File: src/rtl/pkg_tpu.sv
// pkg_tpu: shared TPU lane types plus the write-back arbiter request entry
package pkg_tpu;
  localparam int DST_W = 5;
  localparam int DATA_W = 32;
  localparam int WB_NUM_REQ = 3;
  typedef struct packed {
    logic v;
    logic [DST_W-1:0] idx;
  } dst_t;
  typedef logic [DATA_W-1:0] data_t;
  typedef struct packed {
    dst_t index;
    data_t data;
  } wb_req_t;
endpackage

File: src/rtl/wb_bypass_arbiter_fifo.sv
// wb_req_fifo: per-pipe request queue; ready/valid come from the registered count only
module wb_req_fifo
  import pkg_tpu::*;
#(
  parameter int DEPTH = 2
) (
  input  logic    clock,
  input  logic    reset,
  input  logic    i_push,
  input  logic    i_pop,
  input  wb_req_t i_entry,
  output logic    o_ready,
  output logic    o_valid,
  output wb_req_t o_head
);
  localparam int PW = $clog2(DEPTH);
  localparam int CW = $clog2(DEPTH + 1);
  logic [PW-1:0] r_wr, r_rd;
  logic [CW-1:0] r_count;
  wb_req_t r_mem [DEPTH];
  always_ff @(posedge clock) begin
    if (reset) begin
      r_wr <= '0;
      r_rd <= '0;
      r_count <= '0;
    end else begin
      if (i_push) begin
        r_mem[r_wr] <= i_entry;
        r_wr <= r_wr + 1'b1;
      end
      if (i_pop) r_rd <= r_rd + 1'b1;
      r_count <= r_count + CW'(i_push) - CW'(i_pop);
    end
  end
  assign o_ready = r_count != CW'(DEPTH);
  assign o_valid = r_count != '0;
  assign o_head = r_mem[r_rd];
  a_no_wrap: assert property (@(posedge clock) disable iff (reset)
    !(i_push && !o_ready) && !(i_pop && !o_valid));
endmodule

File: src/rtl/wb_bypass_arbiter.sv
// wb_bypass_arbiter: round-robin drain of per-pipe FIFOs into one registered write-back port
module wb_bypass_arbiter
  import pkg_tpu::*;
#(
  parameter int NUM_REQ = WB_NUM_REQ,
  parameter int DEPTH = 2
) (
  input  logic               clock,
  input  logic               reset,
  input  logic               I_Stall,
  input  logic               I_Buff_Full,
  input  dst_t               I_Req_Index [NUM_REQ],
  input  data_t              I_Req_Data [NUM_REQ],
  output logic [NUM_REQ-1:0] O_Req_Ready,
  output dst_t               O_WB_Index,
  output data_t              O_WB_Data,
  output logic [NUM_REQ-1:0] O_Grant,
  output logic               O_Busy
);
  localparam int PW = $clog2(NUM_REQ);
  logic [NUM_REQ-1:0] w_elig;
  wb_req_t w_head [NUM_REQ];
  wb_req_t w_entry [NUM_REQ];
  logic [PW-1:0] r_ptr, w_sel;
  logic w_found;
  dst_t r_wb_index;
  data_t r_wb_data;
  for (genvar i = 0; i < NUM_REQ; i++) begin : g_fifo
    assign w_entry[i] = '{index: I_Req_Index[i], data: I_Req_Data[i]};
    wb_req_fifo #(.DEPTH(DEPTH)) u_fifo (
      .clock   (clock),
      .reset   (reset),
      .i_push  (I_Req_Index[i].v & O_Req_Ready[i]),
      .i_pop   (O_Grant[i]),
      .i_entry (w_entry[i]),
      .o_ready (O_Req_Ready[i]),
      .o_valid (w_elig[i]),
      .o_head  (w_head[i])
    );
  end
  // first eligible pipe at or after the RR pointer, wrapping
  always_comb begin
    O_Grant = '0;
    w_sel = '0;
    w_found = 1'b0;
    for (int k = 0; k < NUM_REQ; k++) begin
      if (!w_found && !I_Stall && !I_Buff_Full && w_elig[(int'(r_ptr) + k) % NUM_REQ]) begin
        O_Grant[(int'(r_ptr) + k) % NUM_REQ] = 1'b1;
        w_sel = PW'((int'(r_ptr) + k) % NUM_REQ);
        w_found = 1'b1;
      end
    end
  end
  always_ff @(posedge clock) begin
    if (reset) begin
      r_ptr <= '0;
      r_wb_index <= '0;
      r_wb_data <= '0;
    end else if (w_found) begin
      r_ptr <= w_sel == PW'(NUM_REQ - 1) ? '0 : w_sel + 1'b1;
      r_wb_index <= w_head[w_sel].index;
      r_wb_data <= w_head[w_sel].data;
    end else begin
      r_wb_index.v <= 1'b0;
    end
  end
  assign O_WB_Index = r_wb_index;
  assign O_WB_Data = r_wb_data;
  assign O_Busy = |w_elig | r_wb_index.v;
endmodule

File: config.mk
export PLATFORM = asap7
export DESIGN_NAME = wb_bypass_arbiter
export DESIGN_NICKNAME = d
export VERILOG_FILES = /design/src/rtl/pkg_tpu.sv /design/src/rtl/wb_bypass_arbiter_fifo.sv /design/src/rtl/wb_bypass_arbiter.sv
export SDC_FILE = /design/constraint.sdc
export NUM_CORES = 1
export LEC_CHECK = 0
export BUFFER_PORTS_ARGS = -buffer_cell BUFx2_ASAP7_75t_R
export CAP_MARGIN = 20
export CELL_PAD_IN_SITES_DETAIL_PLACEMENT = 0
export CELL_PAD_IN_SITES_GLOBAL_PLACEMENT = 1
export CORE_MARGIN = 1
export CORE_UTILIZATION = 40
export CORNER = TC
export CTS_CLUSTER_DIAMETER = 10
export DETAILED_ROUTE_END_ITERATION = 16
export GPL_TIMING_DRIVEN = 0
export PLACE_DENSITY_LB_ADDON = 0.3
export SLEW_MARGIN = 25
export SYNTH_ARGS = -nofsm -noshare
export SYNTH_HDL_FRONTEND = slang
export SYNTH_SLANG_ARGS = --single-unit
File: constraint.sdc
# times in ps, capacitances in fF
create_clock -name clock -period 360 [get_ports clock]
set_input_delay 54 -clock clock [delete_from_list [all_inputs] [get_ports clock]]
set_output_delay 54 -clock clock [all_outputs]
set_load 1 [all_outputs]
==> impl_metrics.tcl, run 1 <==
set metrics [dict create \
    drive_gt1_share_pct 38.24 \
    num_vias 13413 \
    timing.critical_path.from "g_fifo[1].u_fifo.r_count[1]$_SDFF_PP0_" \
    power.share.combinational_pct 31.4 \
    synth_top_area_share_pct 44.25 \
    cellLeakagePower_nw 195.0 \
    dieArea_sq_um 556.5 \
    number_of_optimization_iterations_in_the_first_detailed_route_pass 4 \
    nNetsFinal 1808 \
    route.detailed.drc 0 \
    final_design_area_no_fill_sq_um 220.5 \
    gp_congestion 0.5691 \
    numCtsBuffers 18 \
    total_power_per_unit_cell_area_mw_per_mm2 16850 \
    min_delay_src "I_Req_Data[33]" \
    synth.cell_area_sq_um 186.5 \
    sequential_cell_area_sq_um 82.55 \
    route.detailed.wl_per_inst_microns 2.499 \
    clkTransAtPathRegs_ps 17 \
    antenna_violating_nets_post_route 0 \
    synth.distinct_cells 33 \
    yosysWarnings 1 \
    endpoint_kind "output port" \
    fp.dieW_microns 23.59 \
    wl_m3_mm 2.215 \
    timing.final.hold_violations 0 \
    startpoint_type "flop" \
    multiInputGateArea_sq_um 91.62 \
    std_cell_rows 79 \
    post-place-ws_ps 4.820 \
    drt-vias-per-instance 7.219 \
    area_delta_synth_final_pct 18.23 \
    layout.filler_cells 2482 \
    share_clk_of_total_power_pct 19.7 \
    maxCapViolCount 0 \
    syn_inst 1377 \
    clockBufferDepth 3 \
    status "complete, no violations" \
    grt_start_max_net_pins 23 \
    drt-m2-wl_mm 1.931 \
    remaining_global_route_overflow 0 \
    ys.flop_type "DFFHQNx1_ASAP7_75t_R" \
    postSynthRegisterBits 283 \
    worst_slack_ps 0.5151 \
    postSynth.asyncResetShare_pct 0 \
    synth-seq-area-share_pct 44.25 \
    synth_area_leaders "DFFHQNx1_ASAP7_75t_R (44%), AO21x1_ASAP7_75t_R (11%), NOR2x1_ASAP7_75t_R (10%)" \
    switch_share_pct 30.40 \
    critical_path_arrival_ps 305 \
    detailed_place.area_sq_um 202.9 \
    worst_ep_required_time_ps 306 \
    timing.hold.worst_path_depth 3 \
    die_h_microns 23.59 \
    number_of_port_buffers 162 \
    synthTopCellsByCount "DFFHQNx1_ASAP7_75t_R (283), AO21x1_ASAP7_75t_R (233), NOR2x1_ASAP7_75t_R (223), BUFx2_ASAP7_75t_R (81), OR2x2_ASAP7_75t_R (81)" \
    dp_hpwl_mm 3.411 \
    ctsHtreeMaxLevel 1 \
    clk-insertion-delay-late_ps 88 \
    ir_worst_vdd_mv 6.527 \
    fmax_mhz 2782 \
    initial_utilization_pct 40.58 \
    tightest_slew_ps 78.60 \
    placeableCoreArea_sq_um 459.6 \
    rr_startpoint "g_fifo[1].u_fifo.r_count[1]$_SDFF_PP0_" \
    final-setup-viol-count 0 \
    tritoncts "built" \
    grt_use_total_pct 9.805 \
    fin_setup_tns_ps 0 \
    fin_skew_ps 7.952 \
    syn_area_per_cell_sq_um 0.1354 \
    slew_headroom_pct 75.44 \
    first_global_vias 12440 \
    drtIter0Drc 273 \
    power.switching_mw 1.129 \
    ioPinCount 163 \
    post-synth-top-count-cell "DFFHQNx1_ASAP7_75t_R" \
    cts_num_sinks 283 \
    netlist.top_cell.by_area "DFFHQNx1_ASAP7_75t_R" \
    crit_fanout 4 \
    wl_m4_microns 352 \
    min_path_type "in2reg" \
    grt_setup_unrepaired "true" \
    seq_power_share_pct 48.9 \
    mappedNetlistNets 1495 \
    drv_slew 0 \
    detailed_route_wl_mm 4.643 \
    rr_worst_depth 9 \
    wire_length_of_the_first_global_routing_pass_mm 6.895 \
    critical_path_class "reg2out" \
    design_power_total_mw 3.714 \
    antenna_cells_inserted 0 \
    min_period_ps 359.5 \
    cts_root_buf "BUFx8_ASAP7_75t_R" \
    final.period_utilization_pct 99.86 \
    p_int_mw 2.585 \
]
## cells by family (layout without fill, tap and decap cells)
kind of cell	after synthesis	in the layout	synth area share (%)
compound gates	467	467	27.33
xor+xnor	12	12	1.032
flops	283	283	44.25
fa+ha+maj	1	1	0.07037
buf+inv	183	506	6.732
simple gates	431	431	20.58
## metal layers
layer | share of wire, % | vias up | track usage (%)
M7 | 0 | - | 0
M3 | 48 | 637 | 19.77
M1 | - | 5278 | -
M6 | 0 | 0 | 0
M4 | 7.6 | 104 | 2.385
M2 | 42 | 7394 | 23.70
M5 | 3.1 | 0 | 1.897
## layout make-up
cell class	count	share of cell area [%]
multi-input combinational	911	41.56
sequential	283	37.44
timing repair buffer	296	9.966
buffer	117	4.398
clock buffer	26	2.976
tap	158	2.090
inverter	63	1.270
clock inverter	4	0.3042
## final timing paths
check	endpoint	slack, ps
worst max-delay path	O_Grant[2]	0.5
worst max register to register	O_WB_Data[4]$_SDFFE_PP0P_	15
worst min-delay path	g_fifo[1].u_fifo.r_mem[1][1]$_DFFE_PP_	3
worst min register to register	g_fifo[1].u_fifo.r_mem[1][37]$_DFFE_PP_	69
## critical path, stage by stage, from the launching register on
cell and delay, ps:
DFFHQNx1_ASAP7_75t_R 68, BUFx3_ASAP7_75t_R 27, AND4x2_ASAP7_75t_R 34, OA211x2_ASAP7_75t_R 29, AOI21x1_ASAP7_75t_R 15, INVx3_ASAP7_75t_R 14, BUFx6f_ASAP7_75t_R 17, BUFx6f_ASAP7_75t_R 14
## cells in the final DEF, fill, tap and decap left out, types with 2 or more instances in the layout
cell type / count
XOR2x2_ASAP7_75t_R: 2
AOI21x1_ASAP7_75t_R: 40
NOR3x1_ASAP7_75t_R: 2
OR2x2_ASAP7_75t_R: 81
BUFx3_ASAP7_75t_R: 46
AND2x2_ASAP7_75t_R: 21
AND3x1_ASAP7_75t_R: 3
BUFx4f_ASAP7_75t_R: 5
DFFHQNx1_ASAP7_75t_R: 281
NOR2x1_ASAP7_75t_R: 223
AO21x1_ASAP7_75t_R: 233
DFFHQNx2_ASAP7_75t_R: 2
NAND2x1_ASAP7_75t_R: 78
INVx3_ASAP7_75t_R: 3
AND2x4_ASAP7_75t_R: 2
BUFx8_ASAP7_75t_R: 3
OR3x1_ASAP7_75t_R: 6
BUFx2_ASAP7_75t_R: 356
AO221x1_ASAP7_75t_R: 37
OA211x2_ASAP7_75t_R: 77
OA21x2_ASAP7_75t_R: 4
XNOR2x2_ASAP7_75t_R: 10
BUFx10_ASAP7_75t_R: 2
AND4x1_ASAP7_75t_R: 8
BUFx16f_ASAP7_75t_R: 16
BUFx6f_ASAP7_75t_R: 11
AOI211x1_ASAP7_75t_R: 39
INVx1_ASAP7_75t_R: 61
OAI21x1_ASAP7_75t_R: 37
## repair_timing
item | CTS | global route
endpoints found under the setup margin | 3 | 36
hold buffers | 112 | 5
resized for setup | 10 | 7
setup buffers | 18 | 0
hold endpoints to repair | 222 | 7
pin swaps | 5 | 4
## stage by stage
stage	util [%]	instances	hold WS [ps]
after floorplan	-	1377	62.20
after global placement	44.15	1697	69.05
after detailed placement	44.15	1697	68.95
after CTS	47.86	1854	0.007917
after global routing	47.97	1858	0.08797
final	47.97	1858	3.479
## sequential cells by signal, indices dropped and copies added (netlist names), named ones only
name and cells:
g_fifo.u_fifo.r_wr 3, g_fifo.u_fifo.r_mem 228, g_fifo.u_fifo.r_rd 3, g_fifo.u_fifo.r_count 6, r_ptr 2, O_WB_Data 32, O_WB_Index 6
## power groups by stage
stage	Sequential [mW]	Combinational, mW	Clock [mW]
floorplan	1.82	0.941	0
global placement	1.85	1.11	0
detailed placement	1.85	1.12	0
CTS	1.82	1.17	0.738
global route	1.84	1.23	0.765
finish	1.82	1.17	0.731
Note: power is estimated with default switching activity, not from simulation.
==> run 2, diff against run 1 <==
ABC_AREA = 1   (was default)
==> run 2 against run 1 <==
  * The run now ends with negative setup slack unresolved
  * Clock skew down 0.34 ps
  * Setup slack worse by 85 ps
  * Sequential power up 3%
  * First-iteration DRC count down 8.8%
  * Final area up 5.8%
  * Cell count up 11%
  * Core utilization up 1.4 points
  * Clock power down 8.3%
  * Count of clock-buffer cells in the layout down 1
  * Area after synthesis up 3.1%
  * Highest routed layer unchanged
==> impl_metrics.tcl, run 2 <==
set metrics [dict create \
    status "finished, violations left" \
    failing_checks "negative setup slack" \
    dp_hpwl_mm 3.477 \
    dieArea_sq_um 572.5 \
    fmax_mhz 2251 \
    fin_skew_ps 7.614 \
    crit_path_top_delay_cell "DFFHQNx2_ASAP7_75t_R" \
    path_common_cell "BUFx6f_ASAP7_75t_R" \
    number_of_port_buffers 161 \
    detailed_route_wl_mm 4.680 \
    nNetsFinal 2013 \
    slew_headroom_pct 60.26 \
    detailed_place.area_sq_um 209.8 \
    largest_register_ffs 228 \
    drt-vias-per-instance 6.712 \
    min_path_type "in2reg" \
    worstPathCellList "XOR2x2 > BUFx6f > AND2x4 > OAI21x1 > NAND2x2 > BUFx6f > OAI21x1 > NOR2x1 > INVx2 > BUFx3 > BUFx6f" \
    gp_congestion 0.5618 \
    rr_worst_depth 15 \
    ys.flop_type "DFFHQNx1_ASAP7_75t_R" \
    drv_slew 0 \
    drive_gt1_share_pct 29.04 \
    wire_length_of_the_first_global_routing_pass_mm 7.036 \
    route.detailed.wl_per_inst_microns 2.267 \
    clkTransAtPathRegs_ps 19 \
    critical_path_class "reg2out" \
    std_cell_rows 80 \
    netlist.top_cell.by_area "DFFHQNx1_ASAP7_75t_R" \
    timing.hold.worst_path_depth 3 \
    top_usage_layer "M2" \
    cellLeakagePower_nw 207.8 \
    clk-insertion-delay-late_ps 86 \
    timing.final.hold_violations 0 \
    final-setup-viol-count 51 \
    numCtsBuffers 17 \
    final.period_utilization_pct 123.4 \
    number_of_optimization_iterations_in_the_first_detailed_route_pass 3 \
    global_route_m3_utilization_pct 20.03 \
    synth-seq-area-share_pct 42.90 \
    synth.distinct_cells 26 \
    synth_top_area_share_pct 42.90 \
    synthTopCellsByCount "AO21x1_ASAP7_75t_R (353), NOR2x1_ASAP7_75t_R (324), DFFHQNx1_ASAP7_75t_R (283), INVx1_ASAP7_75t_R (170), AOI21x1_ASAP7_75t_R (117)" \
    ioPinCount 163 \
    worst-path-buf-inv 5 \
    first_global_vias 13012 \
    yosysWarnings 1 \
    num_vias 13853 \
    placeableCoreArea_sq_um 472.4 \
    syn_inst 1553 \
    timing.critical_path.from "r_ptr[1]$_SDFFE_PP0P_" \
    cts_root_buf "BUFx8_ASAP7_75t_R" \
    dp.cells 1874 \
    startpoint_type "flop" \
    area_delta_synth_final_pct 21.32 \
    endpoint_kind "output port" \
    grt.m4_usage_pct 2.155 \
    die_h_microns 23.93 \
    syn_area_per_cell_sq_um 0.1238 \
    final_design_area_no_fill_sq_um 233.4 \
    total_power_per_unit_cell_area_mw_per_mm2 18410 \
    route.detailed.drc 0 \
    post-synth-top-count-cell "AO21x1_ASAP7_75t_R" \
    grt_use_m2_pct 23.83 \
    antenna_violating_nets_post_route 0 \
    tightest_slew_ps 127.2 \
    fp.dieW_microns 23.93 \
    initial_utilization_pct 40.72 \
    maxCapViolCount 0 \
    clockBufferDepth 3 \
    synth_area_leaders "DFFHQNx1_ASAP7_75t_R (43%), AO21x1_ASAP7_75t_R (16%), NOR2x1_ASAP7_75t_R (15%)" \
    path_delay_family "buffers and inverters" \
    drtIter0Drc 249 \
    ir_worst_vdd_mv 8.219 \
    critical_path_arrival_ps 390 \
    layout.cells.most_common_list "AO21x1_ASAP7_75t_R (353), BUFx2_ASAP7_75t_R (352), NOR2x1_ASAP7_75t_R (319)" \
    antenna_cells_inserted 0 \
    layout_commonest_cell "AO21x1_ASAP7_75t_R" \
    postSynthRegisterBits 283 \
    min_period_ps 444.2 \
    grt_use_total_pct 9.806 \
    grt_setup_unrepaired "true" \
    cts_num_sinks 283 \
    timing_endpoint_of_the_critical_path "O_Grant[0]" \
    ctsHtreeMaxLevel 1 \
    timing.rr.end "r_ptr[0]$_SDFFE_PP0P_" \
    grt_start_max_net_pins 24 \
    r2r_setup_slack_ps -57 \
    mappedNetlistNets 1671 \
    post_layout_nonfiller_instances 2064 \
    design_power_total_mw 4.296 \
    synth.cell_area_sq_um 192.3 \
    postSynth.asyncResetShare_pct 0 \
    regMostFlops "g_fifo.u_fifo.r_mem" \
    remaining_global_route_overflow 0 \
    rr_startpoint "r_ptr[0]$_SDFFE_PP0P_" \
    tritoncts "built" \
    worst_ep_required_time_ps 306 \
    critical_path_max_stage_delay_ps 72 \
    worst_slack_ps -84.18 \
    cp_num_cells 11 \
    crit_fanout 4 \
]
-- run 2: cell count changes after synthesis, moves of 77 or more --
cell,change
AO21x1_ASAP7_75t_R,+120
INVx1_ASAP7_75t_R,+109
NOR2x1_ASAP7_75t_R,+101
AOI21x1_ASAP7_75t_R,+77
OA211x2_ASAP7_75t_R,-77
OR2x2_ASAP7_75t_R,-77
-- run 2: repair_timing --
item,in CTS,in global routing
pin swaps,33,21
endpoints found under the hold margin,222,0
gates resized for setup,74,27
setup endpoints to repair,51,62
cloned,4,2
hold buffers,111,0
setup buffers,38,12
-- run 2: cell type report --
cell class              instances  area (sq um)
clock buffers                  25         5.949
well taps                     160         4.666
repair buffers                324         26.33
inverters                     175         7.917
plain buffers                 107         10.77
clock inverters                 3        0.2916
flip-flops and latches        283         82.55
multi-input cells             987         94.87
fillers                      2608         239.0
-- run 2: through the flow --
step	setup TNS [ps]	worst slack, ps	util, %	hold WS (ps)
detailed placement	-3026	-73.55	44.41	62.68
CTS	-1715	-86.78	48.93	2.602
floorplan	-553.3	-16.54	-	60.52
finish	-2311	-84.18	49.40	5.435
global placement	-2928	-72.78	44.41	61.87
global route	-3002	-100.3	49.40	0.6747
-- run 2: kinds of logic (layout without fill, tap and decap cells) --
| family | count (synthesis) | count (layout) | share of synthesized area (%) |
|---|---|---|---|
| buf+inv | 283 | 634 | 8.407 |
| compound gates | 562 | 562 | 28.42 |
| xor+xnor | 4 | 4 | 0.3335 |
| simple gates | 421 | 421 | 19.94 |
| flops | 283 | 283 | 42.90 |
-- run 2: power by group --
| part | internal, mW | switching (mW) | leakage, nW |
|---|---|---|---|
| Combinational | 0.898 | 0.852 | 134 |
| Sequential | 1.60 | 0.277 | 64.7 |
| Clock | 0.343 | 0.328 | 9.36 |
-- run 2: worst reg2reg max path, stage delays in order, from the launching register on --
cell                  delay [ps]
DFFHQNx2_ASAP7_75t_R          72
XOR2x2_ASAP7_75t_R            47
BUFx6f_ASAP7_75t_R            25
AND2x4_ASAP7_75t_R            18
OAI21x1_ASAP7_75t_R           22
BUFx6f_ASAP7_75t_R            25
NOR2x2_ASAP7_75t_R            12
BUFx3_ASAP7_75t_R             21
BUFx6f_ASAP7_75t_R            17
NAND2x1_ASAP7_75t_R            9
AND3x1_ASAP7_75t_R            28
BUFx3_ASAP7_75t_R             26
BUFx12f_ASAP7_75t_R           26
BUFx12f_ASAP7_75t_R           23
AO21x1_ASAP7_75t_R            18
AND2x2_ASAP7_75t_R            19
-- run 2: worst min-delay path by stage --
stage                                       startpoint                                 endpoint  slack [ps]
floorplan           g_fifo[2].u_fifo.r_rd$_SDFFE_PP0P_                                     flop          61
global placement    g_fifo[2].u_fifo.r_rd$_SDFFE_PP0P_       g_fifo[2].u_fifo.r_rd$_SDFFE_PP0P_          62
detailed placement  g_fifo[2].u_fifo.r_rd$_SDFFE_PP0P_       g_fifo[2].u_fifo.r_rd$_SDFFE_PP0P_          63
CTS                                     I_Req_Index[0]  g_fifo[2].u_fifo.r_mem[0][32]$_DFFE_PP_           3
global route                            I_Req_Data[29]  g_fifo[2].u_fifo.r_mem[1][29]$_DFFE_PP_         0.7
finish                                  I_Req_Data[80]  g_fifo[0].u_fifo.r_mem[1][16]$_DFFE_PP_           5
-- run 2: metal layers --
layer,wire [microns],up-vias
M5,138,0
M2,1955,7509
M6,0,0
M1,-,5648
M7,0,-
M4,353,109
M3,2232,587
==> run 3, diff against run 2 <==
CORE_ASPECT_RATIO = 2   (was default)
==> run 3 against run 2 <==
  * The flow still finishes with violations (negative setup slack)
  * Sequential power barely moved
  * Critical path depth decreased by 1
  * Combinational power down 3%
  * Cell count rose by 3.3%
  * Routed wire length decreased by 2.9%
  * Setup slack worse by 1.6 ps
  * Highest routed layer unchanged
==> impl_metrics.tcl, run 3 (same netlist as run 2, synthesis figures left out) <==
set metrics [dict create \
    status "finished, violations left" \
    failing_checks "negative setup slack" \
    finalCoreUtilization_pct 49.33 \
    num_vias 13540 \
    min_path_type "in2reg" \
    drv_slew 0 \
    post_layout_nonfiller_instances 2132 \
    post-place-ws_ps -72.61 \
    tritoncts "built" \
    largest_register_ffs 228 \
    regMostFlops "g_fifo.u_fifo.r_mem" \
    detailed_place.area_sq_um 211.8 \
    fmax_mhz 2243 \
    grt_setup_unrepaired "true" \
    initial_utilization_pct 40.46 \
    rr_worst_depth 19 \
    final_design_area_no_fill_sq_um 234.5 \
    cts_root_buf "BUFx8_ASAP7_75t_R" \
    crit_fanout 7 \
    ir_worst_vdd_mv 7.335 \
    remaining_global_route_overflow 0 \
    critical_path_max_stage_delay_ps 74 \
    ctsHtreeMaxLevel 1 \
    number_of_optimization_iterations_in_the_first_detailed_route_pass 4 \
    timing.rr.end "O_WB_Data[13]$_SDFFE_PP0P_" \
    worst_slack_ps -85.81 \
    nNetsFinal 2013 \
    startpoint_type "flop" \
    fp.dieW_microns 17.51 \
    layout_commonest_cell "BUFx2_ASAP7_75t_R" \
    critical_path_class "reg2out" \
    clkTransAtPathRegs_ps 18 \
    timing_endpoint_of_the_critical_path "O_Grant[1]" \
    critical_path_arrival_ps 392 \
    numCtsBuffers 16 \
    clk-insertion-delay-late_ps 86 \
    dieArea_sq_um 577.8 \
    worstPathCellList "XOR2x2 > NOR2x2 > OAI21x1 > BUFx6f > NOR2x2 > AOI21x1 > BUFx6f > NAND2x2 > BUFx3 > BUFx6f" \
    rr_startpoint "r_ptr[0]$_SDFFE_PP0P_" \
    cts_num_sinks 283 \
    worst_ep_required_time_ps 306 \
    fin_skew_ps 8.012 \
    layout.cells.most_common_list "BUFx2_ASAP7_75t_R (358), AO21x1_ASAP7_75t_R (353), NOR2x1_ASAP7_75t_R (319)" \
    route.detailed.drc 0 \
    area_delta_synth_final_pct 21.92 \
    route.detailed.wl_per_inst_microns 2.131 \
    drt-vias-per-instance 6.351 \
    min_period_ps 445.8 \
    placeableCoreArea_sq_um 475.4 \
    timing.hold.worst_path_depth 3 \
    path_common_cell "BUFx6f_ASAP7_75t_R" \
    timing.critical_path.from "r_ptr[1]$_SDFFE_PP0P_" \
    first_global_vias 13029 \
    endpoint_kind "output port" \
    cellLeakagePower_nw 207.7 \
    total_power_per_unit_cell_area_mw_per_mm2 18020 \
    fin_setup_tns_ps -2661 \
    slew_headroom_pct 63.52 \
    grt_use_total_pct 9.419 \
    timing.final.hold_violations 0 \
    number_of_port_buffers 161 \
    dp_hpwl_mm 3.552 \
    grt_start_max_net_pins 25 \
    crit_path_top_delay_cell "DFFHQNx2_ASAP7_75t_R" \
    tightest_slew_ps 116.8 \
    drtIter0Drc 140 \
    std_cell_rows 114 \
    clockBufferDepth 3 \
    r2r_setup_slack_ps -76 \
    wire_length_of_the_first_global_routing_pass_mm 6.897 \
    final.period_utilization_pct 123.8 \
    drive_gt1_share_pct 28.94 \
    die_h_microns 33.01 \
    antenna_cells_inserted 0 \
    ioPinCount 163 \
    final-setup-viol-count 47 \
    gp_congestion 0.5874 \
    dp.cells 1942 \
    detailed_route_wl_mm 4.543 \
    antenna_violating_nets_post_route 0 \
    maxCapViolCount 0 \
]
## run 3: final cells by class
class	count	area (sq um)
multi-input combinational	987	94.54
sequential	283	82.55
timing repair buffer	326	26.61
tap	228	6.648
buffer	105	10.02
fill	2589	240.9
clock buffer	27	6.007
inverter	175	7.946
timing repair inverter	1	0.1895
## run 3: where the power goes
group	switching (mW)	leakage (nW)	internal (mW)	total, mW
clock network	0.313	9.00	0.338	0.652
registers	0.280	64.7	1.60	1.88
logic	0.829	134	0.866	1.70
## run 3: per-layer routing
metal  wire, microns  vias up  track usage, %  share of wire [%]
M1                 -     5651               -                  -
M2              1699     7270           20.27                 37
M3              2392      535           21.39                 53
M4               328       84           1.691                7.2
M5               122        0           1.900                2.7
M6                 0        0               0                  0
M7                 0        -               0                  0
## run 3: what timing repair did
item                                    in CTS  in global routing
hold endpoints to repair                   222                  0
endpoints found under the setup margin      60                 59
setup buffers                               32                 23
resized for setup                           81                 19
hold buffers                               111                  0
pin swaps                                   29                 46
gates cloned                                 8                  0
## run 3: worst min-delay path by stage
stage	start	to
final	I_Req_Data[81]	g_fifo[0].u_fifo.r_mem[1][17]$_DFFE_PP_
after global routing	I_Req_Data[81]	g_fifo[0].u_fifo.r_mem[1][17]$_DFFE_PP_
after global placement	g_fifo[2].u_fifo.r_rd$_SDFFE_PP0P_	g_fifo[2].u_fifo.r_rd$_SDFFE_PP0P_
after detailed placement	g_fifo[2].u_fifo.r_rd$_SDFFE_PP0P_	g_fifo[2].u_fifo.r_rd$_SDFFE_PP0P_
after floorplan	g_fifo[2].u_fifo.r_rd$_SDFFE_PP0P_	flop
after CTS	I_Req_Data[21]	g_fifo[2].u_fifo.r_mem[0][21]$_DFFE_PP_
## run 3: worst max-delay path: cells and delay by family (launching register included)
family | cells | cell delay, ps
buffers and inverters | 4 | 85
flip-flops | 1 | 74
XOR/XNOR | 1 | 56
AO/OA/AOI/OAI | 2 | 43
AND/OR/NAND/NOR | 3 | 43
## run 3: per-stage QoR
| step | power, mW | hold slack, ps |
|---|---|---|
| 2_1_floorplan | 3.211 | 60.52 |
| 3_3_place_gp | 3.458 | 61.95 |
| 3_5_place_dp | 3.475 | 63.44 |
| 4_1_cts | 4.228 | 1.134 |
| 5_1_grt | 4.374 | 0.9263 |
| 6_report | 4.226 | 6.696 |
